===== src/rtl/alu_issue_ctrl.sv =====
// Execute-stage sequencer in front of the ALU: issues one op at a time, waits out the
// multi-cycle divider, and hands the result to register-file writeback via valid/ready.
module alu_issue_ctrl #(
   parameter int unsigned RD_W   = 3,
   parameter int unsigned CNT_W  = 16,
   parameter logic [3:0]  OP_DIV = 4'd3,
   parameter logic [3:0]  OP_MOD = 4'd4
) (
   input  logic             clk,
   input  logic             reset,
   input  logic             in_valid,
   output logic             in_ready,
   input  logic [3:0]       in_op,
   input  logic [RD_W-1:0]  in_rd,
   input  logic [15:0]      in_ra,
   input  logic [15:0]      in_rb,
   output logic             alu_enable,
   output logic [3:0]       alu_op,
   output logic [15:0]      alu_ra,
   output logic [15:0]      alu_rb,
   input  logic [15:0]      alu_out,
   input  logic             alu_busy,
   output logic             wb_valid,
   input  logic             wb_ready,
   output logic [RD_W-1:0]  wb_rd,
   output logic [15:0]      wb_data,
   output logic [2:0]       flags,
   output logic [CNT_W-1:0] div_stall_cnt
);

   localparam logic [3:0] OP_XXX = 4'd14;
   localparam logic [3:0] OP_CMP = 4'd15;

   typedef enum logic [2:0] {StIdle, StIssue, StResult, StDivWait, StWb} state_e;

   state_e           state_q, state_d;
   logic [3:0]       op_q;
   logic [RD_W-1:0]  rd_q;
   logic [15:0]      ra_q, rb_q;
   logic [15:0]      wb_data_q;
   logic [2:0]       flags_q;
   logic [CNT_W-1:0] cnt_q;
   logic             seen_busy_q;
   logic             op_is_div;
   logic             div_done;

   assign op_is_div = (op_q == OP_DIV) || (op_q == OP_MOD);
   // Busy must have been observed first so a late-starting divider is not mistaken for done.
   assign div_done  = seen_busy_q && !alu_busy;

   always_comb begin
      state_d    = state_q;
      in_ready   = 1'b0;
      alu_enable = 1'b0;
      alu_op     = OP_XXX;
      wb_valid   = 1'b0;
      case (state_q)
         StIdle: begin
            in_ready = 1'b1;
            if (in_valid) state_d = StIssue;
         end
         StIssue: begin
            alu_op = op_q;
            if (op_q == OP_XXX) begin
               state_d = StIdle;
            end else if (op_is_div) begin
               state_d = StDivWait;
            end else begin
               alu_enable = 1'b1;
               state_d    = StResult;
            end
         end
         StResult: state_d = StWb;
         StDivWait: begin
            // Holding the div op keeps the divider's result on alu_out until capture.
            alu_op = op_q;
            if (div_done) state_d = StWb;
         end
         StWb: begin
            wb_valid = 1'b1;
            if (wb_ready) state_d = StIdle;
         end
         default: state_d = StIdle;
      endcase
   end

   always_ff @(posedge clk) begin
      if (reset) begin
         state_q     <= StIdle;
         op_q        <= '0;
         rd_q        <= '0;
         ra_q        <= '0;
         rb_q        <= '0;
         wb_data_q   <= '0;
         flags_q     <= '0;
         cnt_q       <= '0;
         seen_busy_q <= 1'b0;
      end else begin
         state_q <= state_d;
         if (state_q == StIdle && in_valid) begin
            op_q <= in_op;
            rd_q <= in_rd;
            ra_q <= in_ra;
            rb_q <= in_rb;
         end
         if (state_q == StIssue) seen_busy_q <= 1'b0;
         if (state_q == StResult) begin
            wb_data_q <= alu_out;
            if (op_q == OP_CMP) flags_q <= alu_out[2:0];
         end
         if (state_q == StDivWait) begin
            if (alu_busy) seen_busy_q <= 1'b1;
            if (div_done) wb_data_q <= alu_out;
            if (cnt_q != '1) cnt_q <= cnt_q + 1'b1;
         end
      end
   end

   assign alu_ra        = ra_q;
   assign alu_rb        = rb_q;
   assign wb_rd         = rd_q;
   assign wb_data       = wb_data_q;
   assign flags         = flags_q;
   assign div_stall_cnt = cnt_q;

endmodule


===== config.mk =====
export PLATFORM = ihp-sg13g2
export DESIGN_NAME = alu_issue_ctrl
export DESIGN_NICKNAME = d
export VERILOG_FILES = /design/src/rtl/alu_issue_ctrl.sv
export SDC_FILE = /design/constraint.sdc
export NUM_CORES = 1
export LEC_CHECK = 0
export BUFFER_PORTS_ARGS = -buffer_cell sg13g2_buf_2
export CAP_MARGIN = 0
export CORE_MARGIN = 20
export CORE_UTILIZATION = 51
export DETAILED_ROUTE_END_ITERATION = 12
export PLACE_DENSITY = 0.87
export SLEW_MARGIN = 20
export SYNTH_ARGS = -nofsm -noshare
export SYNTH_HDL_FRONTEND = slang
export SYNTH_SLANG_ARGS = --single-unit
export TNS_END_PERCENT = 30

===== constraint.sdc =====
create_clock -name clk -period 1.5 [get_ports clk]
set_clock_uncertainty 0.1 [all_clocks]
set_input_delay 0.075 -clock clk [delete_from_list [all_inputs] [get_ports clk]]
set_output_delay 0.075 -clock clk [all_outputs]
set_load 0.01 [all_outputs]

==> results.py, run 1 <==
metrics = {
    "setup_path": {
        "crit_path_cell_trace": "nor3_1, and2_2, nand2_1, a21oi_1, dlygate4sd3_1",
        "worstPathMaxFanout": 6,
        "r2r_start": "state_q[2]",
        "crit_type": "reg -> reg",
        "crit_arrival_ps": 1540,
        "max_stage_delay_ps": 400,
        "rr_endpoint": "op_q[3]",
        "endpoint_kind": "flop",
        "critPathTopFamily": "simple AND/OR/NAND/NOR gates",
        "slowest_stage": "dlygate4sd3_1",
        "cp-start-kind": "flop",
        "critPathBufInv": 1,
        "rrSetupSlack_ps": 70,
        "r2r_cells": 5,
        "required_ps": 1610,
    },
    "logic_synthesis": {
        "synth_seq_cells": 78,
        "seq_area_frac_synth_pct": 58.0,
        "syn_inst": 398,
        "synth_compound_area_share_pct": 12.1,
        "synthSimpleGateAreaFrac_pct": 23.9,
        "synth_area_um2": 6590,
        "synth.avg_cell_area_um2": 16.6,
        "ys_types": 28,
        "synth_comb_area_leader": "simple AND/OR/NAND/NOR gates",
        "synth.mux.area_fraction_pct": 1.38,
        "synthXorXnorAreaFrac_pct": 0,
        "yosysWarnings": 1,
    },
    "cts": {
        "clockBufferDepth": 2,
        "h-tree-depth": 4,
        "cts_tree": "done",
        "cts_made_buffers": 17,
        "clkLatencyLatePin_ps": 330,
        "root_buffer": "buf_4",
        "clock_sinks": 78,
        "cts.reportedPaths.clkPinSlew_ps": 30,
    },
    "floorplan": {
        "io_pins": 137,
        "rows": 29,
        "start_util_pct": 53.1,
        "tap_cells": 0,
        "die_w_um": 154,
        "die_h_um": 154,
        "die_area_um2": 23600,
        "core-area_um2": 12400,
    },
    "drt": {
        "dr.pass1.iters": 4,
        "routed-wl-metal3_um": 7020,
        "antenna_left": 0,
        "dr_wl_metal4_um": 920,
        "wl_per_cell_um": 25.3,
        "vias": 3734,
        "drc": 0,
        "drt_wl_total_um": 17700,
        "drt-initial-drc-count": 259,
        "viasPerCell": 5.32,
        "wirelength_metal2_um": 9790,
    },
    "timing": {
        "fmax_mhz": 699,
        "tightestPinTransition_ps": 322,
        "hold_violations": 0,
        "slew_viol_final": 0,
        "fin_crit_sh_pct": 95.4,
        "period_needed_ps": 1430,
        "rsz0062_at_grt": "true",
        "finalSetupViolCount": 0,
        "slew_headroom_pct": 87.2,
        "drv_fanout": 1,
        "hold_ws_ps": 187,
    },
    "cells_and_area": {
        "insertedDiodeCount": 0,
        "post-route-cell-area_um2": 9880,
        "fin_nets": 762,
        "drive_gt1_share_pct": 23.6,
        "area_growth_pct": 49.9,
    },
    "place": {
        "gp_congestion": 0.570,
        "portBuffers": 136,
        "place_area_um2": 8420,
        "hpwlAfterDp_um": 12000,
    },
    "min_path": {
        "holdPathEnd": "alu_rb[4]",
        "hp-start": "in_rb[4]",
        "hold_class": "in -> reg",
        "hold_depth": 4,
    },
    "status": {
        "status": "complete, but fails checks",
        "failed_checks": "max-fanout violations",
    },
    "global_route": {
        "grt_pass1_wl_um": 26500,
        "grt_usage_pct": 10.1,
        "grt_pass1_vias": 3676,
        "grt_max_degree": 17,
        "antenna_found_initial": 0,
        "grt.overflow.total": 0,
    },
    "power_and_ir_drop": {
        "vdd_drop_max_mv": 11.8,
        "leakagePower_nw": 235,
        "power_density_nw_per_um2": 506,
    },
    "flow_run": {
        "maxCapViolCount": 0,
    },
}
## Yosys cell counts, drive strengths merged
| cell | n | area (µm²) |
|---|---|---|
| or2 | 3 | 27.2 |
| and4 | 1 | 14.5 |
| nand3b | 3 | 38.1 |
| nand3 | 3 | 27.2 |
| a21oi | 70 | 635 |
| a21o | 4 | 50.8 |
| nor3 | 13 | 118 |
| mux2 | 5 | 90.7 |
| nand4 | 3 | 32.7 |
| nor4 | 6 | 87.1 |
| nand2 | 125 | 907 |
| nand2b | 8 | 72.6 |
| buf | 27 | 243 |
| nor2 | 10 | 72.6 |
| nor2b | 5 | 45.4 |
| or3 | 3 | 38.1 |
| and3 | 1 | 12.7 |
| and2 | 6 | 54.4 |
| o21ai | 9 | 81.6 |
| inv | 10 | 54.4 |
| a221oi | 2 | 29.0 |
| or4 | 2 | 29.0 |
| dfrbpq | 78 | 3820 |
| tiehi | 1 | 7.26 |
## cell families after synthesis
logic type | Yosys count
AOI/OAI and AO/OA | 85
buffers and inverters | 37
DFF | 78
muxes | 5
other | 1
and+or+nand+nor | 192
## per-layer routing
layer   global-route usage [%]  vias up  part of all wire (%)
Metal3                    13.8      126                    40
Metal4                   0.544        2                   5.2
Metal1                       -     1913                     -
Metal2                    28.1     1693                    55
Metal5                       0        -                     0
## through the flow
step | util [%] | instances | total power [mW] | setup WS [ps] | TNS [ps]
after floorplan | - | 475 | 3.32 | 279 | 0
after global placement | 67.8 | 619 | 3.54 | 225 | 0
after detailed placement | 67.8 | 619 | 3.56 | 149 | 0
after CTS | 79.5 | 702 | 4.99 | 62.3 | 0
after global routing | 79.6 | 702 | 5.16 | -11.9 | -19.0
final | 79.6 | 702 | 5.00 | 69.2 | 0
## worst register-to-register path, stage by stage (launching register included)
cell,delay [ps]
dfrbpq_1,210
nor3_1,230
and2_2,220
nand2_1,70
a21oi_1,90
dlygate4sd3_1,400
## where the power goes
| part | total, mW | internal, mW | switching, mW |
|---|---|---|---|
| Clock | 1.34 | 0.807 | 0.529 |
| Combinational | 0.634 | 0.308 | 0.325 |
| Sequential | 3.03 | 2.98 | 0.0471 |
## flip-flops by register name, indices dropped and copies added, names as in the netlist
name	cells
alu_ra	16
flags	3
op_q	4
alu_rb	16
wb_rd	3
wb_data	16
div_stall_cnt	16
seen_busy_q	1
state_q	3
## how the worst max path moves through the flow
stage                     start               end  slack [ps]  cells past startpoint
6_report             state_q[2]           op_q[3]          70                      5
5_1_grt              state_q[2]           op_q[2]         -10                      6
4_1_cts              state_q[0]        wb_data[0]          60                      5
3_5_place_dp   div_stall_cnt[0]  div_stall_cnt[9]         150                      4
3_3_place_gp   div_stall_cnt[8]  div_stall_cnt[3]         220                      4
2_1_floorplan  div_stall_cnt[0]  div_stall_cnt[8]         280                      5
## area by class of cell
class,instances,area (µm²)
clock buffers,17,392
flip-flops and latches,78,3820
multi-input cells,282,2470
tie cells,78,566
fillers,503,2540
repair buffers,235,2560
inverters,10,54.4
clock inverters,2,10.9
## repair_timing
item / in CTS / in global routing
hold buffers: 64 / 0
endpoints found under the setup margin: 0 / 6
resized for setup: 0 / 3
hold endpoints to repair: 65 / 0
setup buffers: 0 / 0
## cell usage in the layout (no fill, tap or decap), drive strengths merged
cell         synthesis  final
nand2              125    125
and4                 1      1
tiehi                1     78
nand3b               3      3
nor4                 6      6
a221oi               2      2
buf                 27    188
nor2b                5      5
nor3                13     13
dlygate4sd3          0     64
or3                  3      3
a21oi               70     70
inv                 10     12
a21o                 4      4
or2                  3      3
mux2                 5      5
and2                 6      6
o21ai                9      9
or4                  2      2
dfrbpq              78     78
nor2                10     10
nand4                3      3
nand2b               8      8
nand3                3      3
and3                 1      1
(Power assumes the default switching activity.)
==> run 2: changes to the inputs <==
--- a/config.mk
+++ b/config.mk
@@ -8,9 +8,9 @@
 export BUFFER_PORTS_ARGS = -buffer_cell sg13g2_buf_2
 export CAP_MARGIN = 0
 export CORE_MARGIN = 20
-export CORE_UTILIZATION = 51
+export CORE_UTILIZATION = 35
 export DETAILED_ROUTE_END_ITERATION = 12
-export PLACE_DENSITY = 0.87
+export PLACE_DENSITY = 0.64
 export SLEW_MARGIN = 20
 export SYNTH_ARGS = -nofsm -noshare
 export SYNTH_HDL_FRONTEND = slang
==> constraint.sdc (replaced) <==
create_clock -name clk -period 1.53 [get_ports clk]
set_clock_uncertainty 0.1 [all_clocks]
set_input_delay 0.0765 -clock clk [delete_from_list [all_inputs] [get_ports clk]]
set_output_delay 0.0765 -clock clk [all_outputs]
set_load 0.01 [all_outputs]
==> run 2 against run 1 <==
The flow still finishes with violations (max-fanout violations). Register-to-register slack better by 20 ps. Setup slack better by 21 ps. Routed wire length decreased by 9.2%. Critical path depth up 1. First-iteration DRC count decreased by 42%. Via count shrank 7.0%. Utilization shrank 25 points. Sequential cell count unchanged. Clock-buffer cell count unchanged. Combinational power decreased by 3.9%. Worst hold slack got worse by 2.5 ps. Clock power about the same. Critical path type unchanged. Critical endpoint is now wb_data[6].
==> results.py, run 2 (synthesized netlist as in run 1, its figures left out) <==
metrics = {
    "status": {
        "status": "complete, but fails checks",
        "failed_checks": "max-fanout violations",
    },
    "timing": {
        "slew_viol_final": 0,
        "finalSetupViolCount": 0,
        "fin_crit_sh_pct": 94.1,
        "totalNegativeSetupSlack_ps": 0,
        "rsz0062_at_grt": "false",
        "slew_headroom_pct": 87.0,
        "period_needed_ps": 1440,
        "setup_ws_ps": 90.5,
        "drv_fanout": 1,
        "hold_ws_ps": 185,
        "tightestPinTransition_ps": 326,
        "fmax_mhz": 695,
        "hold_violations": 0,
    },
    "floorplan": {
        "tap_cells": 0,
        "rows": 35,
        "die_area_um2": 31400,
        "io_pins": 137,
        "core-area_um2": 18100,
        "start_util_pct": 36.4,
        "die_w_um": 177,
        "die_h_um": 177,
    },
    "setup_path": {
        "crit_path_cell_trace": "buf_1, nand2b_1, a21o_1, nand2_1, a21oi_1, dlygate4sd3_1",
        "cp-start-kind": "flop",
        "max_stage_delay_ps": 380,
        "endpoint_kind": "flop",
        "required_ps": 1650,
        "worstPathMaxFanout": 7,
        "slowest_stage": "dlygate4sd3_1",
        "crit_arrival_ps": 1560,
        "crit_type": "reg -> reg",
    },
    "global_route": {
        "grt_pass1_wl_um": 24500,
        "grt_max_degree": 17,
        "grt_usage_pct": 6.97,
        "antenna_found_initial": 0,
        "grt.overflow.total": 0,
        "grt_pass1_vias": 3662,
    },
    "power_and_ir_drop": {
        "vdd_drop_max_mv": 14.1,
        "power.total_mw": 4.91,
        "leakagePower_nw": 574,
        "power_density_nw_per_um2": 497,
    },
    "place": {
        "portBuffers": 136,
        "hpwlAfterDp_um": 12200,
        "dp_worst_setup_slack_ps": 177,
        "place_area_um2": 8450,
        "gp_congestion": 0.549,
        "dp.cells": 623,
    },
    "cells_and_area": {
        "post-route-cell-area_um2": 9890,
        "insertedDiodeCount": 0,
        "finalNonFillerCells": 705,
        "n_fill_cell": 1015,
        "drive_gt1_share_pct": 22.8,
        "area_growth_pct": 50.1,
        "seqCellArea_um2": 3820,
        "final_core_utilization_pct": 54.6,
        "fin_nets": 765,
        "mostFrequentLayoutCells": "buf_2, nand2_1, dfrbpq_1, tiehi, a21oi_1",
        "final_common_cell": "buf_2",
        "multi_input_area_um2": 2470,
    },
    "drt": {
        "drt_wl_total_um": 16100,
        "antenna_left": 0,
        "dr_wl_metal4_um": 124,
        "dr.pass1.iters": 4,
        "wl_per_cell_um": 22.8,
        "viasPerCell": 4.92,
        "drc": 0,
        "drt-initial-drc-count": 150,
        "vias": 3471,
        "wirelength_metal2_um": 8310,
        "routed-wl-metal3_um": 7670,
    },
    "cts": {
        "h-tree-depth": 4,
        "cts_made_buffers": 17,
        "cts_tree": "done",
        "clock_sinks": 78,
        "root_buffer": "buf_4",
        "cts.reportedPaths.clkPinSlew_ps": 30,
        "clockBufferDepth": 2,
        "cts_setup_buffers": 0,
        "clkLatencyLatePin_ps": 330,
    },
    "flow_run": {
        "maxCapViolCount": 0,
    },
    "min_path": {
        "hold_class": "in -> reg",
    },
}
## run 2: cell count changes in the layout (fill, tap and decap cells not counted), sizes merged
| cell | previous run | this run |
|---|---|---|
| dlygate4sd3 | 64 | 63 |
| buf | 188 | 192 |
## run 2: area by class of cell
type / count / area share, %
Clock buffer: 17 / 3.96
Clock inverter: 2 / 0.110
Inverter: 10 / 0.550
Multi-Input combinational cell: 282 / 25.0
Sequential cell: 78 / 38.6
Tie cell: 78 / 5.72
Timing Repair Buffer: 238 / 26.0
## run 2: path summary, 6_finish.rpt
check                     end  slack [ps]         from  depth (start not counted)
setup / recovery   wb_data[6]          90   state_q[1]                          6
hold / removal     wb_data[8]         180   alu_out[8]                          4
setup reg to reg   wb_data[6]          90   state_q[1]                          6
hold reg to reg   seen_busy_q         200  seen_busy_q                          2
## run 2: power breakdown
part           switching [mW]  internal, mW
registers              0.0457          2.92
clock network           0.544         0.791
logic                   0.306         0.304
## run 2: routing by layer
layer / global-route usage (%) / part of all wire [%] / up-vias
Metal2: 17.0 / 52 / 1538
Metal5: 0 / 0 / -
Metal4: 0 / 0.77 / 0
Metal1: - / - / 1918
Metal3: 11.5 / 48 / 15
## run 2: critical path, delay by kind of cell (launching register included)
family | cells | cell delay (ps)
buffers and inverters | 2 | 540
AO/OA/AOI/OAI | 2 | 280
flip-flops | 1 | 210
AND/OR/NAND/NOR | 2 | 200
## run 2: repair_timing
action | CTS | global route
endpoints found under the hold margin | 67 | 0
setup endpoints to repair | 0 | 2
hold buffers | 63 | 0
resized for setup | 0 | 1
==> run 3: changes to the inputs <==
--- a/config.mk
+++ b/config.mk
@@ -7,10 +7,12 @@
 export LEC_CHECK = 0
 export BUFFER_PORTS_ARGS = -buffer_cell sg13g2_buf_2
 export CAP_MARGIN = 0
+export CELL_PAD_IN_SITES_DETAIL_PLACEMENT = 0
+export CELL_PAD_IN_SITES_GLOBAL_PLACEMENT = 1
 export CORE_MARGIN = 20
-export CORE_UTILIZATION = 35
+export CORE_UTILIZATION = 39
 export DETAILED_ROUTE_END_ITERATION = 12
-export PLACE_DENSITY = 0.64
+export PLACE_DENSITY = 0.86
 export SLEW_MARGIN = 20
 export SYNTH_ARGS = -nofsm -noshare
 export SYNTH_HDL_FRONTEND = slang
==> run 3 against run 2 <==
The flow still finishes with violations (max-fanout violations). Utilization up 5.8 points. Clock-buffer cell count stayed put. Non-clock buffer count decreased by 9. Die area is 8.0% lower. Routed wire length fell by 1.8%. Via count hardly changed. Design area fell by 1.2%. Sequential power about the same. Fmax is 4.3% higher. Register-to-register slack better by 60 ps. Power down 1.1%. Critical path type unchanged. Critical path depth down 2.
==> results.py, run 3 (synthesized netlist as in run 1, its figures left out) <==
metrics = {
    "status": {
        "status": "complete, but fails checks",
        "failed_checks": "max-fanout violations",
    },
    "drt": {
        "drt_wl_total_um": 15800,
        "dr_wl_metal4_um": 110,
        "routed-wl-metal3_um": 7040,
        "drt-initial-drc-count": 139,
        "viasPerCell": 4.99,
        "vias": 3472,
        "wirelength_metal2_um": 8670,
        "wl_per_cell_um": 22.7,
        "drc": 0,
        "dr.pass1.iters": 5,
        "antenna_left": 0,
    },
    "timing": {
        "rsz0062_at_grt": "false",
        "slew_viol_final": 0,
        "slew_headroom_pct": 86.4,
        "hold_violations": 0,
        "tightestPinTransition_ps": 341,
        "fmax_mhz": 725,
        "period_needed_ps": 1380,
        "finalSetupViolCount": 0,
        "fin_crit_sh_pct": 90.2,
        "totalNegativeSetupSlack_ps": 0,
        "drv_fanout": 1,
    },
    "power_and_ir_drop": {
        "p_sw_share_pct": 17.8,
        "vdd_drop_max_mv": 11.9,
        "power_density_nw_per_um2": 497,
        "power_frac_clock_pct": 26.9,
        "power_frac_comb_pct": 12.0,
        "p_int_mw": 4.00,
        "leakagePower_nw": 464,
        "seq_power_share_pct": 61.1,
        "p_switching_uw": 864,
    },
    "cells_and_area": {
        "mostFrequentLayoutCells": "buf_2, nand2_1, dfrbpq_1, tiehi, a21oi_1",
        "final_core_utilization_pct": 60.4,
        "area_growth_pct": 48.3,
        "final_common_cell": "buf_2",
        "fin_nets": 756,
        "insertedDiodeCount": 0,
        "drive_gt1_share_pct": 22.6,
    },
    "global_route": {
        "grt_pass1_wl_um": 24200,
        "grt.overflow.total": 0,
        "antenna_found_initial": 0,
        "grt_usage_pct": 7.52,
        "grt_max_degree": 17,
        "grt_pass1_vias": 3646,
    },
    "cts": {
        "cts_setup_buffers": 0,
        "clock_sinks": 78,
        "post_cts_resized": 0,
        "clockBufferDepth": 2,
        "cts.reportedPaths.clkPinSlew_ps": 30,
        "cts_made_buffers": 17,
        "cts_tree": "done",
        "root_buffer": "buf_4",
        "clkLatencyLatePin_ps": 330,
        "hold_buffers": 59,
        "h-tree-depth": 4,
    },
    "floorplan": {
        "die_w_um": 170,
        "io_pins": 137,
        "die_area_um2": 28900,
        "die_h_um": 170,
        "tap_cells": 0,
        "rows": 33,
        "start_util_pct": 40.8,
        "core-area_um2": 16200,
    },
    "setup_path": {
        "endpoint_kind": "flop",
        "cp-start-kind": "flop",
        "r2r_cells": 4,
        "crit_arrival_ps": 1480,
        "required_ps": 1630,
        "worstPathMaxFanout": 7,
        "crit_type": "reg -> reg",
    },
    "min_path": {
        "hold_depth": 3,
        "hold_class": "in -> reg",
    },
    "place": {
        "hpwlAfterDp_um": 12200,
        "portBuffers": 136,
        "gp_congestion": 0.521,
    },
    "flow_run": {
        "maxCapViolCount": 0,
    },
}
-- run 3: cell count changes in the layout (fill, tap and decap cells not counted) --
cell | before | now
a21oi_2 | 1 | 0
dlygate4sd3_1 | 63 | 59
buf_2 | 139 | 137
buf_1 | 34 | 32
buf_4 | 2 | 1
a21oi_1 | 69 | 70
-- run 3: worst paths after layout --
path,startpoint,to,slack [ps]
setup / recovery,div_stall_cnt[8],div_stall_cnt[1],150
hold / removal,reset,div_stall_cnt[4],170
setup reg to reg,div_stall_cnt[8],div_stall_cnt[1],150
hold reg to reg,seen_busy_q,seen_busy_q,190
-- run 3: worst max-delay path, cell delays in order (launching register included) --
cell and delay (ps):
dfrbpq_1 240, nand4_1 300, nor4_2 380, a21oi_1 140, nor3_1 110
-- run 3: metrics by stage --
| step | power (mW) | cell area, µm² | hold slack, ps | worst slack, ps | std cells |
|---|---|---|---|---|---|
| 3_3_place_gp | 3.47 | 8400 | 146 | 238 | 618 |
| 3_5_place_dp | 3.48 | 8400 | 145 | 189 | 618 |
| 4_1_cts | 4.90 | 9770 | 157 | 158 | 696 |
| 6_report | 4.86 | 9770 | 171 | 150 | 696 |
| 2_1_floorplan | 3.25 | 7150 | 82.3 | 309 | 475 |
| 5_1_grt | 5.04 | 9770 | 147 | 48.0 | 696 |
-- run 3: area by class of cell --
class / instances / area [µm²]
Multi-Input combinational cell: 282 / 2460
Tie cell: 78 / 566
Clock buffer: 17 / 392
Timing Repair Buffer: 229 / 2460
Sequential cell: 78 / 3820
Inverter: 10 / 54.4
Fill cell: 851 / 6400
Clock inverter: 2 / 10.9
-- run 3: power groups by stage --
stage	clock network, mW	registers (mW)	logic [mW]
2_1_floorplan	0	3.01	0.249
3_3_place_gp	0	2.99	0.482
3_5_place_dp	0	3.00	0.489
4_1_cts	1.35	2.97	0.583
5_1_grt	1.43	2.97	0.643
6_report	1.31	2.97	0.583
-- run 3: layer usage --
metal / GRT usage (%) / up-vias / part of all wire, %
Metal1: - / 1898 / -
Metal2: 19.5 / 1544 / 55
Metal3: 11.5 / 30 / 44
Metal4: 0 / 0 / 0.70
Metal5: 0 / - / 0
